===== src/rtl/apb_pkg.sv =====
// Shared types and helpers for the APB register bank: FSM states, decode errors, strobe merge.
// Combinational helpers only; no latency or flow control of their own.
package apb_pkg;

    typedef enum logic {IDLE, ACCESS} apb_state_e;

    typedef enum logic [1:0] {OK, UNALIGNED, UNMAPPED, RO_WRITE} apb_err_e;

    localparam int MAX_DW = 64;
    localparam int MAX_SW = MAX_DW / 8;

    // Sized for the widest legal bus; callers zero-extend and truncate.
    function automatic logic [MAX_DW-1:0] strb_merge(
        input logic [MAX_DW-1:0] old_v,
        input logic [MAX_DW-1:0] new_v,
        input logic [MAX_SW-1:0] strb
    );
        logic [MAX_DW-1:0] res;
        res = old_v;
        for (int b = 0; b < MAX_SW; b++) begin
            if (strb[b]) begin
                res[b*8 +: 8] = new_v[b*8 +: 8];
            end
        end
        return res;
    endfunction

endpackage


===== src/rtl/apb_addr_decoder.sv =====
// Maps a byte address and direction to a word index and an error class.
// Purely combinational; no latency and no backpressure.
module apb_addr_decoder
    import apb_pkg::*;
#(
    parameter int ADDR_WIDTH = 8,
    parameter int NUM_RW     = 4,
    parameter int NUM_RO     = 2,
    parameter int LSB        = 2,
    parameter int IDXW       = ADDR_WIDTH - LSB
) (
    input  logic [ADDR_WIDTH-1:0] paddr_i,
    input  logic                  pwrite_i,
    output logic [IDXW-1:0]       idx_o,
    output logic                  is_ro_o,
    output apb_err_e              err_o
);

    logic misaligned;

    generate
        if (LSB > 0) begin : g_lsb
            assign misaligned = |paddr_i[LSB-1:0];
        end else begin : g_no_lsb
            assign misaligned = 1'b0;
        end
    endgenerate

    assign idx_o   = paddr_i[ADDR_WIDTH-1:LSB];
    assign is_ro_o = 32'(idx_o) >= 32'(NUM_RW);

    // Priority: alignment first, then map range, then direction.
    always_comb begin
        err_o = OK;
        if (misaligned) begin
            err_o = UNALIGNED;
        end else if (32'(idx_o) >= 32'(NUM_RW + NUM_RO)) begin
            err_o = UNMAPPED;
        end else if (pwrite_i && is_ro_o) begin
            err_o = RO_WRITE;
        end
    end

endmodule


===== src/rtl/apb_regbank_slave.sv =====
// APB4 CSR bank: NUM_RW byte-strobed control regs plus NUM_RO status words, with error response.
// Latency setup + WAIT_STATES + 1 access cycles; waits via pready, aborts if pselx drops mid-access.
module apb_regbank_slave
    import apb_pkg::*;
#(
    parameter int                    DATA_WIDTH  = 32,
    parameter int                    ADDR_WIDTH  = 8,
    parameter int                    NUM_RW      = 4,
    parameter int                    NUM_RO      = 2,
    parameter int                    WAIT_STATES = 2,
    parameter logic [DATA_WIDTH-1:0] RESET_VAL   = '0
) (
    input  logic                           pclk,
    input  logic                           preset,
    input  logic [ADDR_WIDTH-1:0]          paddr,
    input  logic                           pselx,
    input  logic                           penable,
    input  logic                           pwrite,
    input  logic [DATA_WIDTH-1:0]          pwdata,
    input  logic [DATA_WIDTH/8-1:0]        pstrb,
    output logic [DATA_WIDTH-1:0]          prdata,
    output logic                           pready,
    output logic                           pslverr,
    output logic [NUM_RW*DATA_WIDTH-1:0]   rw_regs_o,
    input  logic [NUM_RO*DATA_WIDTH-1:0]   ro_regs_i,
    output logic [NUM_RW-1:0]              wr_pulse_o
);

    localparam int SW   = DATA_WIDTH / 8;
    localparam int LSB  = $clog2(SW);
    localparam int IDXW = ADDR_WIDTH - LSB;

    generate
        if (!(DATA_WIDTH == 8 || DATA_WIDTH == 16 || DATA_WIDTH == 32 || DATA_WIDTH == 64)) begin : g_bad_dw
            $error("apb_regbank_slave: DATA_WIDTH must be 8, 16, 32 or 64");
        end
        if (NUM_RW + NUM_RO > 2**IDXW) begin : g_bad_map
            $error("apb_regbank_slave: NUM_RW + NUM_RO exceeds the addressable word count");
        end
    endgenerate

    apb_state_e              state_q, state_d;
    logic [3:0]              cnt_q, cnt_d;
    logic [ADDR_WIDTH-1:0]   paddr_q, paddr_d;
    logic                    pwrite_q, pwrite_d;
    logic [DATA_WIDTH-1:0]   pwdata_q, pwdata_d;
    logic [SW-1:0]           pstrb_q, pstrb_d;
    logic [DATA_WIDTH-1:0]   regs_q [NUM_RW];
    logic [DATA_WIDTH-1:0]   regs_d [NUM_RW];
    logic [NUM_RW-1:0]       wr_pulse_q, wr_pulse_d;

    logic [IDXW-1:0]         idx;
    logic                    is_ro;
    apb_err_e                err;
    logic                    commit;
    logic                    wr_commit;
    logic                    rd_ok;

    apb_addr_decoder #(
        .ADDR_WIDTH (ADDR_WIDTH),
        .NUM_RW     (NUM_RW),
        .NUM_RO     (NUM_RO),
        .LSB        (LSB),
        .IDXW       (IDXW)
    ) u_dec (
        .paddr_i  (paddr_q),
        .pwrite_i (pwrite_q),
        .idx_o    (idx),
        .is_ro_o  (is_ro),
        .err_o    (err)
    );

    always_comb begin
        state_d  = state_q;
        cnt_d    = cnt_q;
        paddr_d  = paddr_q;
        pwrite_d = pwrite_q;
        pwdata_d = pwdata_q;
        pstrb_d  = pstrb_q;
        pready   = 1'b0;
        case (state_q)
            IDLE: begin
                if (pselx && !penable) begin
                    state_d  = ACCESS;
                    cnt_d    = 4'(WAIT_STATES);
                    paddr_d  = paddr;
                    pwrite_d = pwrite;
                    pwdata_d = pwdata;
                    pstrb_d  = pstrb;
                end
            end
            ACCESS: begin
                pready = (cnt_q == 4'd0);
                if (!pselx) begin
                    state_d = IDLE;
                end else if (penable) begin
                    if (cnt_q != 4'd0) begin
                        cnt_d = cnt_q - 4'd1;
                    end else begin
                        state_d = IDLE;
                    end
                end
            end
            default: state_d = IDLE;
        endcase
    end

    assign commit    = pready && pselx && penable;
    assign pslverr   = pready && (err != OK);
    assign wr_commit = commit && pwrite_q && (err == OK) && (pstrb_q != '0);
    assign rd_ok     = pready && !pwrite_q && (err == OK);

    always_comb begin
        logic [MAX_DW-1:0] merged;
        merged     = '0;
        regs_d     = regs_q;
        wr_pulse_d = '0;
        for (int i = 0; i < NUM_RW; i++) begin
            if (wr_commit && idx == IDXW'(i)) begin
                merged     = strb_merge(MAX_DW'(regs_q[i]), MAX_DW'(pwdata_q), MAX_SW'(pstrb_q));
                regs_d[i]  = merged[DATA_WIDTH-1:0];
                wr_pulse_d[i] = 1'b1;
            end
        end
    end

    // Status words are sampled live so a read returns the value present at completion.
    always_comb begin
        prdata = '0;
        if (rd_ok) begin
            if (is_ro) begin
                for (int j = 0; j < NUM_RO; j++) begin
                    if (idx == IDXW'(NUM_RW + j)) begin
                        prdata = ro_regs_i[j*DATA_WIDTH +: DATA_WIDTH];
                    end
                end
            end else begin
                for (int i = 0; i < NUM_RW; i++) begin
                    if (idx == IDXW'(i)) begin
                        prdata = regs_q[i];
                    end
                end
            end
        end
    end

    always_ff @(posedge pclk or posedge preset) begin
        if (preset) begin
            state_q    <= IDLE;
            cnt_q      <= '0;
            paddr_q    <= '0;
            pwrite_q   <= 1'b0;
            pwdata_q   <= '0;
            pstrb_q    <= '0;
            wr_pulse_q <= '0;
            for (int i = 0; i < NUM_RW; i++) begin
                regs_q[i] <= RESET_VAL;
            end
        end else begin
            state_q    <= state_d;
            cnt_q      <= cnt_d;
            paddr_q    <= paddr_d;
            pwrite_q   <= pwrite_d;
            pwdata_q   <= pwdata_d;
            pstrb_q    <= pstrb_d;
            wr_pulse_q <= wr_pulse_d;
            regs_q     <= regs_d;
        end
    end

    generate
        for (genvar g = 0; g < NUM_RW; g++) begin : g_flat
            assign rw_regs_o[g*DATA_WIDTH +: DATA_WIDTH] = regs_q[g];
        end
    endgenerate

    assign wr_pulse_o = wr_pulse_q;

endmodule


===== config.mk =====
export PLATFORM = ihp-sg13g2
export DESIGN_NAME = apb_regbank_slave
export DESIGN_NICKNAME = d
export VERILOG_FILES = /design/src/rtl/apb_pkg.sv /design/src/rtl/apb_addr_decoder.sv /design/src/rtl/apb_regbank_slave.sv
export SDC_FILE = /design/constraint.sdc
export NUM_CORES = 1
export LEC_CHECK = 0
export ABC_AREA = 1
export BUFFER_PORTS_ARGS = -buffer_cell sg13g2_buf_2
export CAP_MARGIN = 20
export CORE_MARGIN = 18
export CORE_UTILIZATION = 49
export CTS_CLUSTER_SIZE = 8
export DETAILED_ROUTE_END_ITERATION = 6
export PLACE_DENSITY = 0.74
export SYNTH_ARGS = -nofsm -noshare
export SYNTH_HDL_FRONTEND = slang
export SYNTH_SLANG_ARGS = --single-unit

===== constraint.sdc =====
create_clock -name pclk -period 3.9 [get_ports pclk]
set_input_delay 0.39 -clock pclk [delete_from_list [all_inputs] [get_ports pclk]]
set_output_delay 0.39 -clock pclk [all_outputs]
set_load 0.01 [all_outputs]

==> After elaboration in Yosys (flattened, before gate mapping) <==
Index checks and enable logic that the tools add are counted.
{ "classes": {"addsub": 1, "n_lt_le_gt_ge": 2, "n_eq_ne": 9, "muxes": 26, "bitwise_logic": 1, "n_reduce_logical": 41} }
{ "op_table": {"columns": ["operator", "n"], "rows": [
  ["$mux W32", 8],
  ["$reduce_and A2 Y1", 17],
  ["$mux W4", 4],
  ["$logic_and A1 B1 Y1", 14],
  ["$eq A6 B2 Y1 const B", 2],
  ["$eq A6 B3 Y1 const B", 2],
  ["$ge A6 B3 Y1 const B", 2],
  ["$mux W1", 9],
  ["$pmux W4 S2", 1],
  ["$reduce_bool A4 Y1", 2],
  ["$eq A6 B1 Y1 const B", 1],
  ["$logic_not A6 Y1", 1],
  ["$mux W2", 3],
  ["$ne A2 B2 Y1 const B", 3],
  ["$logic_not A4 Y1", 1],
  ["$reduce_and A4 Y1", 1],
  ["$sub A4 B1 Y4 const B", 1],
  ["$logic_not A1 Y1", 2],
  ["$logic_not A2 Y1", 1],
  ["$ne A2 B1 Y1 const B", 1],
  ["$pmux W1 S2", 1],
  ["$reduce_bool A2 Y1", 1],
  ["$reduce_or A2 Y1", 1],
  ["$not A1 Y1", 1]
]} }
{ "word_totals": {"reg_bits": 182, "inputBits": 113, "wordCells": 103} }

==> Logic depth before layout (Yosys ltp) <==
Gate-level depths: netlist of the first run.
{ "logic_depth": {"depth_word": 10, "ltp_mapped": 10} }

==> Cells and area by module <==
From an unflattened synthesis of the first run, not the netlist that was laid out.
{ "unflattened": {"cells_unflattened": 1195, "area_unflattened_um2": 19091.1} }
{ "modules_own_cells": {"columns": ["module", "n_inst", "cells_each", "area_per_inst_um2", "seq_area_each_um2"], "rows": [
  ["apb_regbank_slave", 1, 1174, 18935.1, 8916.0],
  ["apb_addr_decoder", 1, 21, 156.0, 0.0]
]} }

==> Worst setup path after synthesis of the first run <==
No wires, ideal clock.
{ "synth_timing": {"kind": "reg2out", "from": "register paddr_q[6]", "to": "output port prdata[13]", "arrival_time_ps": 1046, "required_time_ps": 3510, "path_slack_ps": 2464, "stages_incl_launch_ff": 11, "n_path_buf": 3, "path_cell_list": "dfrbpq_1 > nor2_2 > nand3_1 > buf_8 > nor2_1 > buf_2 > buf_1 > a21oi_1 > nand2_1 > nor2_1 > nor2_1"} }
{ "synth_between": {"elab_chain_len": 8, "elab_cells_between_ends": 22, "cone_classes": "order compare: 2; eq/ne: 5; mux: 11; reduce/logical: 4"} }
{ "synth_rtl": {"columns": ["element", "line", "source"], "rows": [
  ["start: declaration", "apb_regbank_slave.sv:44", "logic [ADDR_WIDTH-1:0] paddr_q, paddr_d;"],
  ["start signal: assignment", "apb_regbank_slave.sv:162", "paddr_q <= paddr_d;"],
  ["$ge A6 B3 Y1", "apb_addr_decoder.sv:30", "assign is_ro_o = 32'(idx_o) >= 32'(NUM_RW);"],
  ["$logic_and A1 B1 Y1", "apb_addr_decoder.sv:39", "end else if (pwrite_i && is_ro_o) begin"],
  ["$mux W2", "apb_addr_decoder.sv:39", null],
  ["$mux W2", "apb_addr_decoder.sv:37", "end else if (32'(idx_o) >= 32'(NUM_RW + NUM_RO)) begin"],
  ["$mux W2", "apb_addr_decoder.sv:35", "if (misaligned) begin"],
  ["$logic_not A2 Y1", "apb_regbank_slave.sv:111", "assign rd_ok = pready && !pwrite_q && (err == OK);"],
  ["$logic_and A1 B1 Y1", "apb_regbank_slave.sv:111", null],
  ["$mux W32 *", "apb_regbank_slave.sv:130", "if (rd_ok) begin"],
  ["end: declaration", "apb_regbank_slave.sv:21", "output logic [DATA_WIDTH-1:0] prdata,"]
]} }
Every way passes the cells marked *; elsewhere a longest branch is shown, timed or not.

==> Worst setup path in the final report of the first run <==
{ "layout_timing": {"from": "register paddr_q[6]", "to": "output port prdata[1]"} }
The elaborated chain is that of the path after synthesis.

==> summary.txt, run 1 <==
Run status
  • Outcome: finished, violations left
  • Violated checks: fanout limit

STA
  • Slew @ Worst Pin: 677 ps
  • Relative slew slack: between 70% and 80%
  • Setup Skew: 12.1 ps
  • Tmin final: 2930 ps
  • RSZ-0062 raised after global routing: false
  • Final Slew Violations: 0
  • Hold Vio Cnt, Final: 0
  • Final setup fails: 0
  • Max-fanout violation count: 1
  • Fmax: 342 MHz
  • Total negative setup slack: 0 ps
  • Fin crit share: roughly 75%

Worst setup path
  • Reg-to-reg slack, setup: between 1500 and 2000 ps
  • CP peak stage delay: 520 ps
  • Buf/Inv on CP: 3
  • CP Cell Sequence: nor2_2 > nand3_1 > nor3_1 > buf_1 > buf_1 > nand2_1 > o21ai_1 > nor2_1 > nor2_1 > buf_2
  • RR Startpoint: paddr_q[6]$_DFFE_PP0P_
  • Slowest cell on the critical path: nor3_1
  • Required @ worst endpoint: 3510 ps
  • End of the worst register-to-register path: rw_regs_o[106]$_DFFE_PP0P_
  • CP delay by family, top: simple AND/OR/NAND/NOR gates
  • WS Path Type: flip-flop to output port
  • Reg2Reg Depth: 8
  • Critical path data arrival time: 2540 ps
  • Worst setup SP type: flip-flop
  • CP Capture Type: output port
  • CP max FO: 8

Drt
  • Remaining antenna violation count: 0
  • WL per Instance: 30.7 um
  • DRC viols: 0
  • Via count: 9195
  • Post-DR vias/cell: 5.97
  • TritonRoute pass-1 iters: 5
  • Iter 0 DRT Violations: 574
  • Final wirelength: 47300 um

Pwr
  • Worst vdd ir: 8.81 mV
  • Lkg Pwr: 1040 nW
  • Pwr dens: between 200 and 250 nW/um^2

Clocking
  • Clock latency on the worst-skew pair: between 300 and 400 ps
  • Post-CTS Resized: 0
  • CTS Hold Bufs: 0
  • CTS Buf Count: 49
  • Root Buffer: buf_8
  • Post-CTS Setup Repair Bufs: 0
  • CTS Sinks: 182
  • Max Root-Sink Buffers: 3
  • Clock Pin Slew Worst Setup and Hold Paths: 30 ps
  • H-tree levels: 5
  • TritonCTS clock tree: built

Floorplan
  • Die ar.: 51300 um^2
  • Placement Rows: 50
  • Die height: between 200 and 250 um
  • Die width: 226 um
  • Initial Utilization: 49.5%
  • IO Count: 279
  • Core Area: 35900 um^2
  • Tapcells: 0

Synth
  • Post-synthesis sequential area ratio: 50.1%
  • Avg Cell Area, Syn: ~15 um^2
  • Unique masters post-synth: 23
  • Count leader, synth: nand2_1
  • Yosys reg bits: 182
  • Synthesized cell area: 17800 um^2
  • Top cell type's share of synthesized area: 50.1%
  • Largest cells by area after synthesis: dfrbpq_1, nand2_1, nand3_1
  • Primary FF master, synth: dfrbpq_1
  • Post-synth top cells: nand2_1, dfrbpq_1, nand3_1
  • Yosys top cell by area: dfrbpq_1
  • Yosys warns: 1
  • Syn_nets: 1286
  • Cell count after synthesis: 1173

Placed design
  • DP HPWL: about 37000 um
  • Placer Congestion: 0.584
  • Post-Place Cells: 1480
  • PortBufs: 278

Cells and area
  • # nets final: 1644
  • Final non-filler cell total: 1539
  • Area Growth Syn to Fin: 20.0%
  • Share of layout cells above drive strength 1: 22.2%
  • Diodes inserted: 0

Hold path
  • Hold Crit Class: input port to flip-flop
  • HP Start: penable
  • Hold path endpoint: state_q$_DFF_PP0_
  • WHS Path Cells: 2

Global routing
  • Initial antenna violation count: 0
  • Aggregate global-route resource usage: 12.0%
  • Vias in the first global route: 9170
  • Gr ovfl total: 0
  • Largest net degree at the start of global routing: 17
  • First-pass GRT wire length: between 60000 and 70000 um

Job
  • Max cap viols: 0
[worst max path at each step]
stage,from,endpoint,slack (ps),cells after the start
after floorplan,preset,cnt_q[0]$_DFFE_PP0P_,210,1
after global placement,paddr_q[6]$_DFFE_PP0P_,prdata[1],1550,10
after detailed placement,paddr_q[6]$_DFFE_PP0P_,prdata[0],1430,10
after CTS,paddr_q[6]$_DFFE_PP0P_,prdata[0],1010,10
after global routing,paddr_q[6]$_DFFE_PP0P_,prdata[0],760,10
final,paddr_q[6]$_DFFE_PP0P_,prdata[1],970,10
[cell type report]
| type | instances | area, um^2 |
|---|---|---|
| fill | 1938 | 14600 |
| clock inverter | 10 | 54.4 |
| clock buffer | 49 | 1500 |
| multi-input combinational | 793 | 6880 |
| sequential | 182 | 8920 |
| inverter | 110 | 601 |
| timing repair buffer | 395 | 3370 |
[metrics by stage]
step           util [%]  hold slack, ps  setup WS [ps]  power (mW)  instance area, um^2
6_report           59.4             161            973        5.11                21300
4_1_cts            59.4             140           1010        5.11                21300
3_5_place_dp       55.0             286           1430        3.30                19800
5_1_grt            59.4             113            758        5.26                21300
2_1_floorplan         -             262            212        3.17                17800
3_3_place_gp       55.0             278           1550        3.29                19800
[power breakdown]
group	switching (mW)	internal (mW)
registers	0.115	2.71
logic	0.293	0.169
clock network	0.594	1.22
total	1.00	4.10
[kinds of logic after synthesis]
group,Yosys count,share of synthesized area (%)
AND/OR/NAND/NOR,644,29.0
buffers and inverters,198,11.1
flip-flops,182,50.1
AO/OA/AOI/OAI,107,5.46
multiplexers,42,4.30
[placed cells by master, fill, tap and decap left out]
cell type / synthesis / final
nand2_1: 339 / 339
buf_2: 15 / 278
dfrbpq_1: 182 / 182
nand3_1: 140 / 140
inv_1: 109 / 119
buf_1: 42 / 117
nor2_1: 74 / 74
nor3_1: 67 / 67
a21oi_1: 66 / 66
mux2_1: 41 / 41
o21ai_1: 41 / 41
buf_8: 13 / 33
buf_16: 12 / 16
nand4_1: 9 / 9
nor2_2: 5 / 5
nor2b_2: 4 / 4
nand2b_1: 2 / 2
nor3_2: 2 / 2
inv_2: 1 / 1
mux2_2: 1 / 1
nor2b_1: 1 / 1
nand2_2: 1 / 1
[registers in the layout, indices dropped and copies added, names as in the netlist]
name,flops
state_q,1
pstrb_q,4
pwdata_q,32
pwrite_q,1
cnt_q,4
wr_pulse_o,4
paddr_q,8
rw_regs_o,128
[worst reg2reg max path: stages (launching register included)]
cell and delay, ps:
dfrbpq_1 190, nor2_2 90, nand3_1 330, nor3_1 520, nor2b_2 380, buf_1 240, buf_1 220, nand3_1 130
nand2_1 60
[routing by layer]
layer   GRT usage, %  part of all wire, %  wire [um]
Metal5             0                0.036         17
Metal4         0.590                  5.0       2360
Metal3          19.4                   46      21600
Metal2          29.0                   49      23300
(Power assumes the default switching activity.)
==> run 2, diff against run 1 <==
--- a/config.mk
+++ b/config.mk
@@ -9,10 +9,10 @@
 export BUFFER_PORTS_ARGS = -buffer_cell sg13g2_buf_2
 export CAP_MARGIN = 20
 export CORE_MARGIN = 18
-export CORE_UTILIZATION = 49
+export CORE_UTILIZATION = 54
 export CTS_CLUSTER_SIZE = 8
 export DETAILED_ROUTE_END_ITERATION = 6
-export PLACE_DENSITY = 0.74
+export PLACE_DENSITY = 0.78
 export SYNTH_ARGS = -nofsm -noshare
 export SYNTH_HDL_FRONTEND = slang
 export SYNTH_SLANG_ARGS = --single-unit
==> constraint.sdc (replaced) <==
create_clock -name pclk -period 2.9 [get_ports pclk]
set_input_delay 0.29 -clock pclk [delete_from_list [all_inputs] [get_ports pclk]]
set_output_delay 0.29 -clock pclk [all_outputs]
set_load 0.01 [all_outputs]
==> summary.txt, run 2 (same netlist as run 1, synthesis figures left out) <==
Clocking
  • Clock latency on the worst-skew pair: approximately 370 ps
  • Max Root-Sink Buffers: 3
  • Clock Pin Slew Worst Setup and Hold Paths: about 30 ps
  • CTS Buf Count: 49
  • CTS Hold Bufs: 0
  • CTS Sinks: approximately 180
  • Post-CTS Setup Repair Bufs: 0
  • Post-CTS Resized: 0
  • TritonCTS clock tree: built
  • Root Buffer: buf_8
  • H-tree levels: 5

Global routing
  • Aggregate global-route resource usage: 13.0%
  • Metal3 global-route usage: 20.4%
  • GRT busiest layer: Metal2
  • GR Layer Usage Metal4: less than 1%
  • Initial antenna violation count: 0
  • Metal2 Use GR: around a third
  • Vias in the first global route: 9227
  • Gr ovfl total: 0
  • Largest net degree at the start of global routing: 17
  • First-pass GRT wire length: ~70000 um

Pwr
  • Sw Pwr: 1.36 mW
  • Pwr dens: 322 nW/um^2
  • Sw Ratio: 19.7%
  • Comb power frac: 9.2%
  • Reg power frac: 55.1%
  • Clock share of power: about 36%
  • Lkg Pwr: approximately 800 nW
  • Power Internal: 5.52 mW
  • Worst vdd ir: 6.17 mV

Worst setup path
  • Required @ worst endpoint: 2610 ps
  • CP Cell Sequence: nor2_2 > nand3_1 > buf_1 > nor2_1 > buf_1 > buf_1 > a21oi_1 > nand2_1 > nor2_1 > nor2_1 > buf_2
  • Reg2Reg Depth: 8
  • WS Path Type: flip-flop to output port
  • End of the worst register-to-register path: rw_regs_o[115]$_DFFE_PP0P_
  • CP Capture Type: output port
  • CP delay by family, top: buffers and inverters
  • Critical path data arrival time: ~2300 ps
  • Slowest cell on the critical path: nor2_1
  • CP max FO: 8
  • Worst setup SP type: flip-flop
  • RR Startpoint: paddr_q[6]$_DFFE_PP0P_
  • Buf/Inv on CP: 4
  • Reg-to-reg slack, setup: 670 ps
  • Critical path depth: 11
  • CP peak stage delay: 300 ps

Floorplan
  • IO Count: about 280
  • Core Area: about 32000 um^2
  • Die height: 217 um
  • Tapcells: 0
  • Die width: 217 um
  • Initial Utilization: between 50% and 60%
  • Placement Rows: 47
  • Die ar.: 47300 um^2

Cells and area
  • Area Growth Syn to Fin: 20.0%
  • Fin util: about 66%
  • # nets final: between 1500 and 2000
  • Most frequent cells in the layout: nand2_1, buf_2, dfrbpq_1, nand3_1, inv_1
  • Max FFs per register: 128
  • Commonest non-fill, non-tap cell in the layout: nand2_1
  • Share of layout cells above drive strength 1: 22.6%
  • Diodes inserted: 0
  • Filler instances: 1659
  • Final non-filler cell total: 1538
  • Final Instance Area: about 21000 um^2

Drt
  • TritonRoute pass-1 iters: 5
  • WL per Instance: a little over 30 um
  • DRC viols: 0
  • Remaining antenna violation count: 0
  • Final wirelength: 47200 um
  • Post-DR vias/cell: 6.01
  • Routed wl Metal3: 21200 um
  • Via count: a little over 9000
  • Iter 0 DRT Violations: 625
  • Wire length on Metal4: 2020 um
  • Metal2 wire length: 24000 um

Hold path
  • WHS Path Cells: 2
  • HP Start: penable
  • Hold path endpoint: state_q$_DFF_PP0_
  • Hold Crit Class: input port to flip-flop

STA
  • Slew @ Worst Pin: just over 600 ps
  • Final setup fails: 0
  • Max-fanout violation count: 1
  • RSZ-0062 raised after global routing: false
  • Final Slew Violations: 0
  • Setup Skew: between 5 and 6 ps
  • Relative slew slack: 75.6%
  • Total negative setup slack: 0 ps
  • Tmin final: ~2600 ps
  • Final Hold Slack: 84.1 ps
  • Fmax: between 300 and 400 MHz
  • Hold Vio Cnt, Final: 0
  • Fin crit share: 90.6%

Job
  • Max cap viols: 0

Placed design
  • Placed cell area: approximately 20000 um^2
  • Placer Congestion: 0.600
  • DP HPWL: 37000 um
  • PortBufs: 278
  • Post-Place Cells: 1479

Run status
  • Outcome: finished, violations left
  • Violated checks: fanout limit
-- run 2: cell count changes in the layout (fill, tap and decap cells not counted) --
cell	before	now
buf_1	117	110
buf_2	278	283
buf_4	0	1
inv_1	119	118
inv_2	1	2
-- run 2: metrics by stage --
step	power, mW	setup WS (ps)
6_report	6.88	272
5_1_grt	7.07	56.0
4_1_cts	6.86	306
3_5_place_dp	4.44	722
3_3_place_gp	4.41	744
2_1_floorplan	4.24	831
-- run 2: worst max-delay path by stage --
stage                           startpoint                    to  slack, ps
detailed placement  paddr_q[6]$_DFFE_PP0P_            prdata[21]        720
CTS                 paddr_q[6]$_DFFE_PP0P_            prdata[21]        310
floorplan                           preset  cnt_q[0]$_DFFE_PP0P_        830
finish              paddr_q[6]$_DFFE_PP0P_             prdata[0]        270
global placement    paddr_q[6]$_DFFE_PP0P_            prdata[21]        740
global route        paddr_q[6]$_DFFE_PP0P_            prdata[21]         60
-- run 2: final cells by class --
| class | instances | area [um^2] | share of cell area, % |
|---|---|---|---|
| Clock inverter | 10 | 54.4 | 0.255 |
| Clock buffer | 49 | 1500 | 7.05 |
| Inverter | 110 | 602 | 2.82 |
| Multi-Input combinational cell | 793 | 6880 | 32.3 |
| Timing Repair Buffer | 394 | 3380 | 15.8 |
| Sequential cell | 182 | 8920 | 41.8 |
-- run 2: metal layers --
layer / vias up / share of wire (%)
Metal1: 4635 / -
Metal4: 7 / 4.3
Metal5: - / 0.12
Metal3: 318 / 45
Metal2: 4290 / 51
-- run 2: power by group through the flow --
stage | Clock, mW | Combinational (mW) | Sequential, mW
after floorplan | 0 | 0.467 | 3.77
after global placement | 0 | 0.604 | 3.81
after detailed placement | 0 | 0.618 | 3.82
after CTS | 2.45 | 0.624 | 3.79
after global routing | 2.56 | 0.691 | 3.81
final | 2.45 | 0.633 | 3.79
==> run 3, diff against run 2 <==
--- a/config.mk
+++ b/config.mk
@@ -9,10 +9,11 @@
 export BUFFER_PORTS_ARGS = -buffer_cell sg13g2_buf_2
 export CAP_MARGIN = 20
 export CORE_MARGIN = 18
-export CORE_UTILIZATION = 54
+export CORE_UTILIZATION = 55
+export CTS_BUF_LIST = sg13g2_buf_4
 export CTS_CLUSTER_SIZE = 8
 export DETAILED_ROUTE_END_ITERATION = 6
-export PLACE_DENSITY = 0.78
+export PLACE_DENSITY = 0.79
 export SYNTH_ARGS = -nofsm -noshare
 export SYNTH_HDL_FRONTEND = slang
 export SYNTH_SLANG_ARGS = --single-unit
==> summary.txt, run 3 (same netlist as run 1, synthesis figures left out) <==
Cells and area
  • Max FFs per register: approximately 130
  • Commonest non-fill, non-tap cell in the layout: nand2_1
  • Fin util: 64.5%
  • # nets final: 1648
  • Most frequent cells in the layout: nand2_1, buf_2, dfrbpq_1, nand3_1, inv_1
  • Diodes inserted: 0
  • Area Growth Syn to Fin: 15.8%
  • Share of layout cells above drive strength 1: 22.4%
  • Filler instances: 1682

Drt
  • WL per Instance: about 30 um
  • Post-DR vias/cell: 6.05
  • Remaining antenna violation count: 0
  • TritonRoute pass-1 iters: 5
  • Final wirelength: 46500 um
  • Iter 0 DRT Violations: 680
  • Via count: between 9000 and 10000
  • DRC viols: 0

STA
  • Final setup fails: 0
  • Relative slew slack: between 70% and 80%
  • Hold Vio Cnt, Final: 0
  • Slew @ Worst Pin: 710 ps
  • Total negative setup slack: 0 ps
  • Final Hold Slack: about 75 ps
  • Fin crit share: 83.0%
  • Fmax: 415 MHz
  • Setup Skew: 14.8 ps
  • Final Slew Violations: 0
  • RSZ-0062 raised after global routing: false
  • Tmin final: 2410 ps
  • Max-fanout violation count: 1

Global routing
  • GRT busiest layer: Metal2
  • Largest net degree at the start of global routing: 17
  • Metal2 Use GR: 31.4%
  • Gr ovfl total: 0
  • GR Layer Usage Metal4: 0.361%
  • Aggregate global-route resource usage: 12.9%
  • First-pass GRT wire length: about 68000 um
  • Metal3 global-route usage: 21.0%
  • Initial antenna violation count: 0
  • Vias in the first global route: slightly above 9000

Placed design
  • PortBufs: 278
  • Placer Congestion: roughly 0.6
  • DP HPWL: 36700 um

Run status
  • Outcome: finished, violations left
  • Violated checks: fanout limit

Job
  • Max cap viols: 0

Floorplan
  • Placement Rows: 47
  • Initial Utilization: 55.7%
  • Die ar.: 46600 um^2
  • Tapcells: 0
  • Die height: 216 um
  • IO Count: 279
  • Die width: around 220 um
  • Core Area: approximately 32000 um^2

Clocking
  • Clock Pin Slew Worst Setup and Hold Paths: 50 ps
  • TritonCTS clock tree: built
  • CTS Sinks: 182
  • Post-CTS Setup Repair Bufs: 0
  • Max Root-Sink Buffers: 3
  • CTS Buf Count: 49
  • Root Buffer: buf_4
  • Post-CTS Resized: 0
  • Clock latency on the worst-skew pair: 400 ps
  • H-tree levels: 5

Pwr
  • Worst vdd ir: 6.33 mV
  • Total Power: 5.67 mW
  • Lkg Pwr: 806 nW
  • Pwr dens: about 280 nW/um^2

Worst setup path
  • Worst setup SP type: flip-flop
  • Critical path data arrival time: 2120 ps
  • CP Capture Type: output port
  • WS Path Type: flip-flop to output port
  • CP max FO: 8
  • Required @ worst endpoint: 2610 ps

Hold path
  • Hold Crit Class: input port to flip-flop
-- run 3: cell count changes in the layout (fill, tap and decap cells not counted), sizes merged --
cell / previous run / this run
dlygate4sd3: 0 / 1
buf: 443 / 447
-- run 3: area by class of cell --
| class | instances | area (um^2) | area share, % |
|---|---|---|---|
| Clock inverter | 10 | 54.4 | 0.264 |
| Clock buffer | 49 | 711 | 3.46 |
| Timing Repair Buffer | 399 | 3410 | 16.6 |
| Inverter | 110 | 602 | 2.93 |
| Sequential cell | 182 | 8920 | 43.3 |
| Multi-Input combinational cell | 793 | 6880 | 33.4 |
-- run 3: path summary, 6_finish.rpt --
check                      cells after the start  slack (ps)                       from                         to
setup / recovery                              11         490     paddr_q[6]$_DFFE_PP0P_                  prdata[8]
hold reg to reg                                2         300  rw_regs_o[64]$_DFFE_PP0P_  rw_regs_o[64]$_DFFE_PP0P_
setup reg to reg                              10         800     paddr_q[6]$_DFFE_PP0P_  rw_regs_o[34]$_DFFE_PP0P_
max in group asynchronous                      6        1840                     preset    pwdata_q[4]$_DFFE_PP0P_
hold / removal                                 2          70                 pwdata[29]   pwdata_q[29]$_DFFE_PP0P_
min in group asynchronous                      3         360                     preset   pwdata_q[15]$_DFFE_PP0P_
-- run 3: worst max-delay path, cell delays in order (launching register included) --
cell and delay, ps:
dfrbpq_1 190, nor2_2 90, nand3_1 180, buf_1 170, buf_1 140, nor2_1 280
buf_1 280, a21oi_1 120, nand2_1 60, nor2_1 40, nor2_1 70, buf_2 100
-- run 3: where the power goes --
| part | switching (mW) | internal (mW) | total (mW) |
|---|---|---|---|
| Clock | 0.619 | 0.629 | 1.25 |
| Sequential | 0.155 | 3.63 | 3.78 |
| Combinational | 0.404 | 0.231 | 0.635 |
-- run 3: timing repair --
action	in CTS	in global routing
setup endpoints to repair	0	0
endpoints found under the hold margin	0	1
hold buffers	0	1
-- run 3: stage by stage --
| step | setup WS (ps) | area [um^2] | instances |
|---|---|---|---|
| 5_1_grt | 290 | 20600 | 1543 |
| 3_5_place_dp | 859 | 19800 | 1483 |
| 6_report | 493 | 20600 | 1543 |
| 2_1_floorplan | 831 | 17800 | 1173 |
| 4_1_cts | 495 | 20600 | 1542 |
| 3_3_place_gp | 912 | 19800 | 1483 |
-- run 3: metal layers --
layer	wire length, um	part of all wire, %
Metal4	2350	5.0
Metal3	21500	46
Metal2	22700	49
Metal5	7	0.015
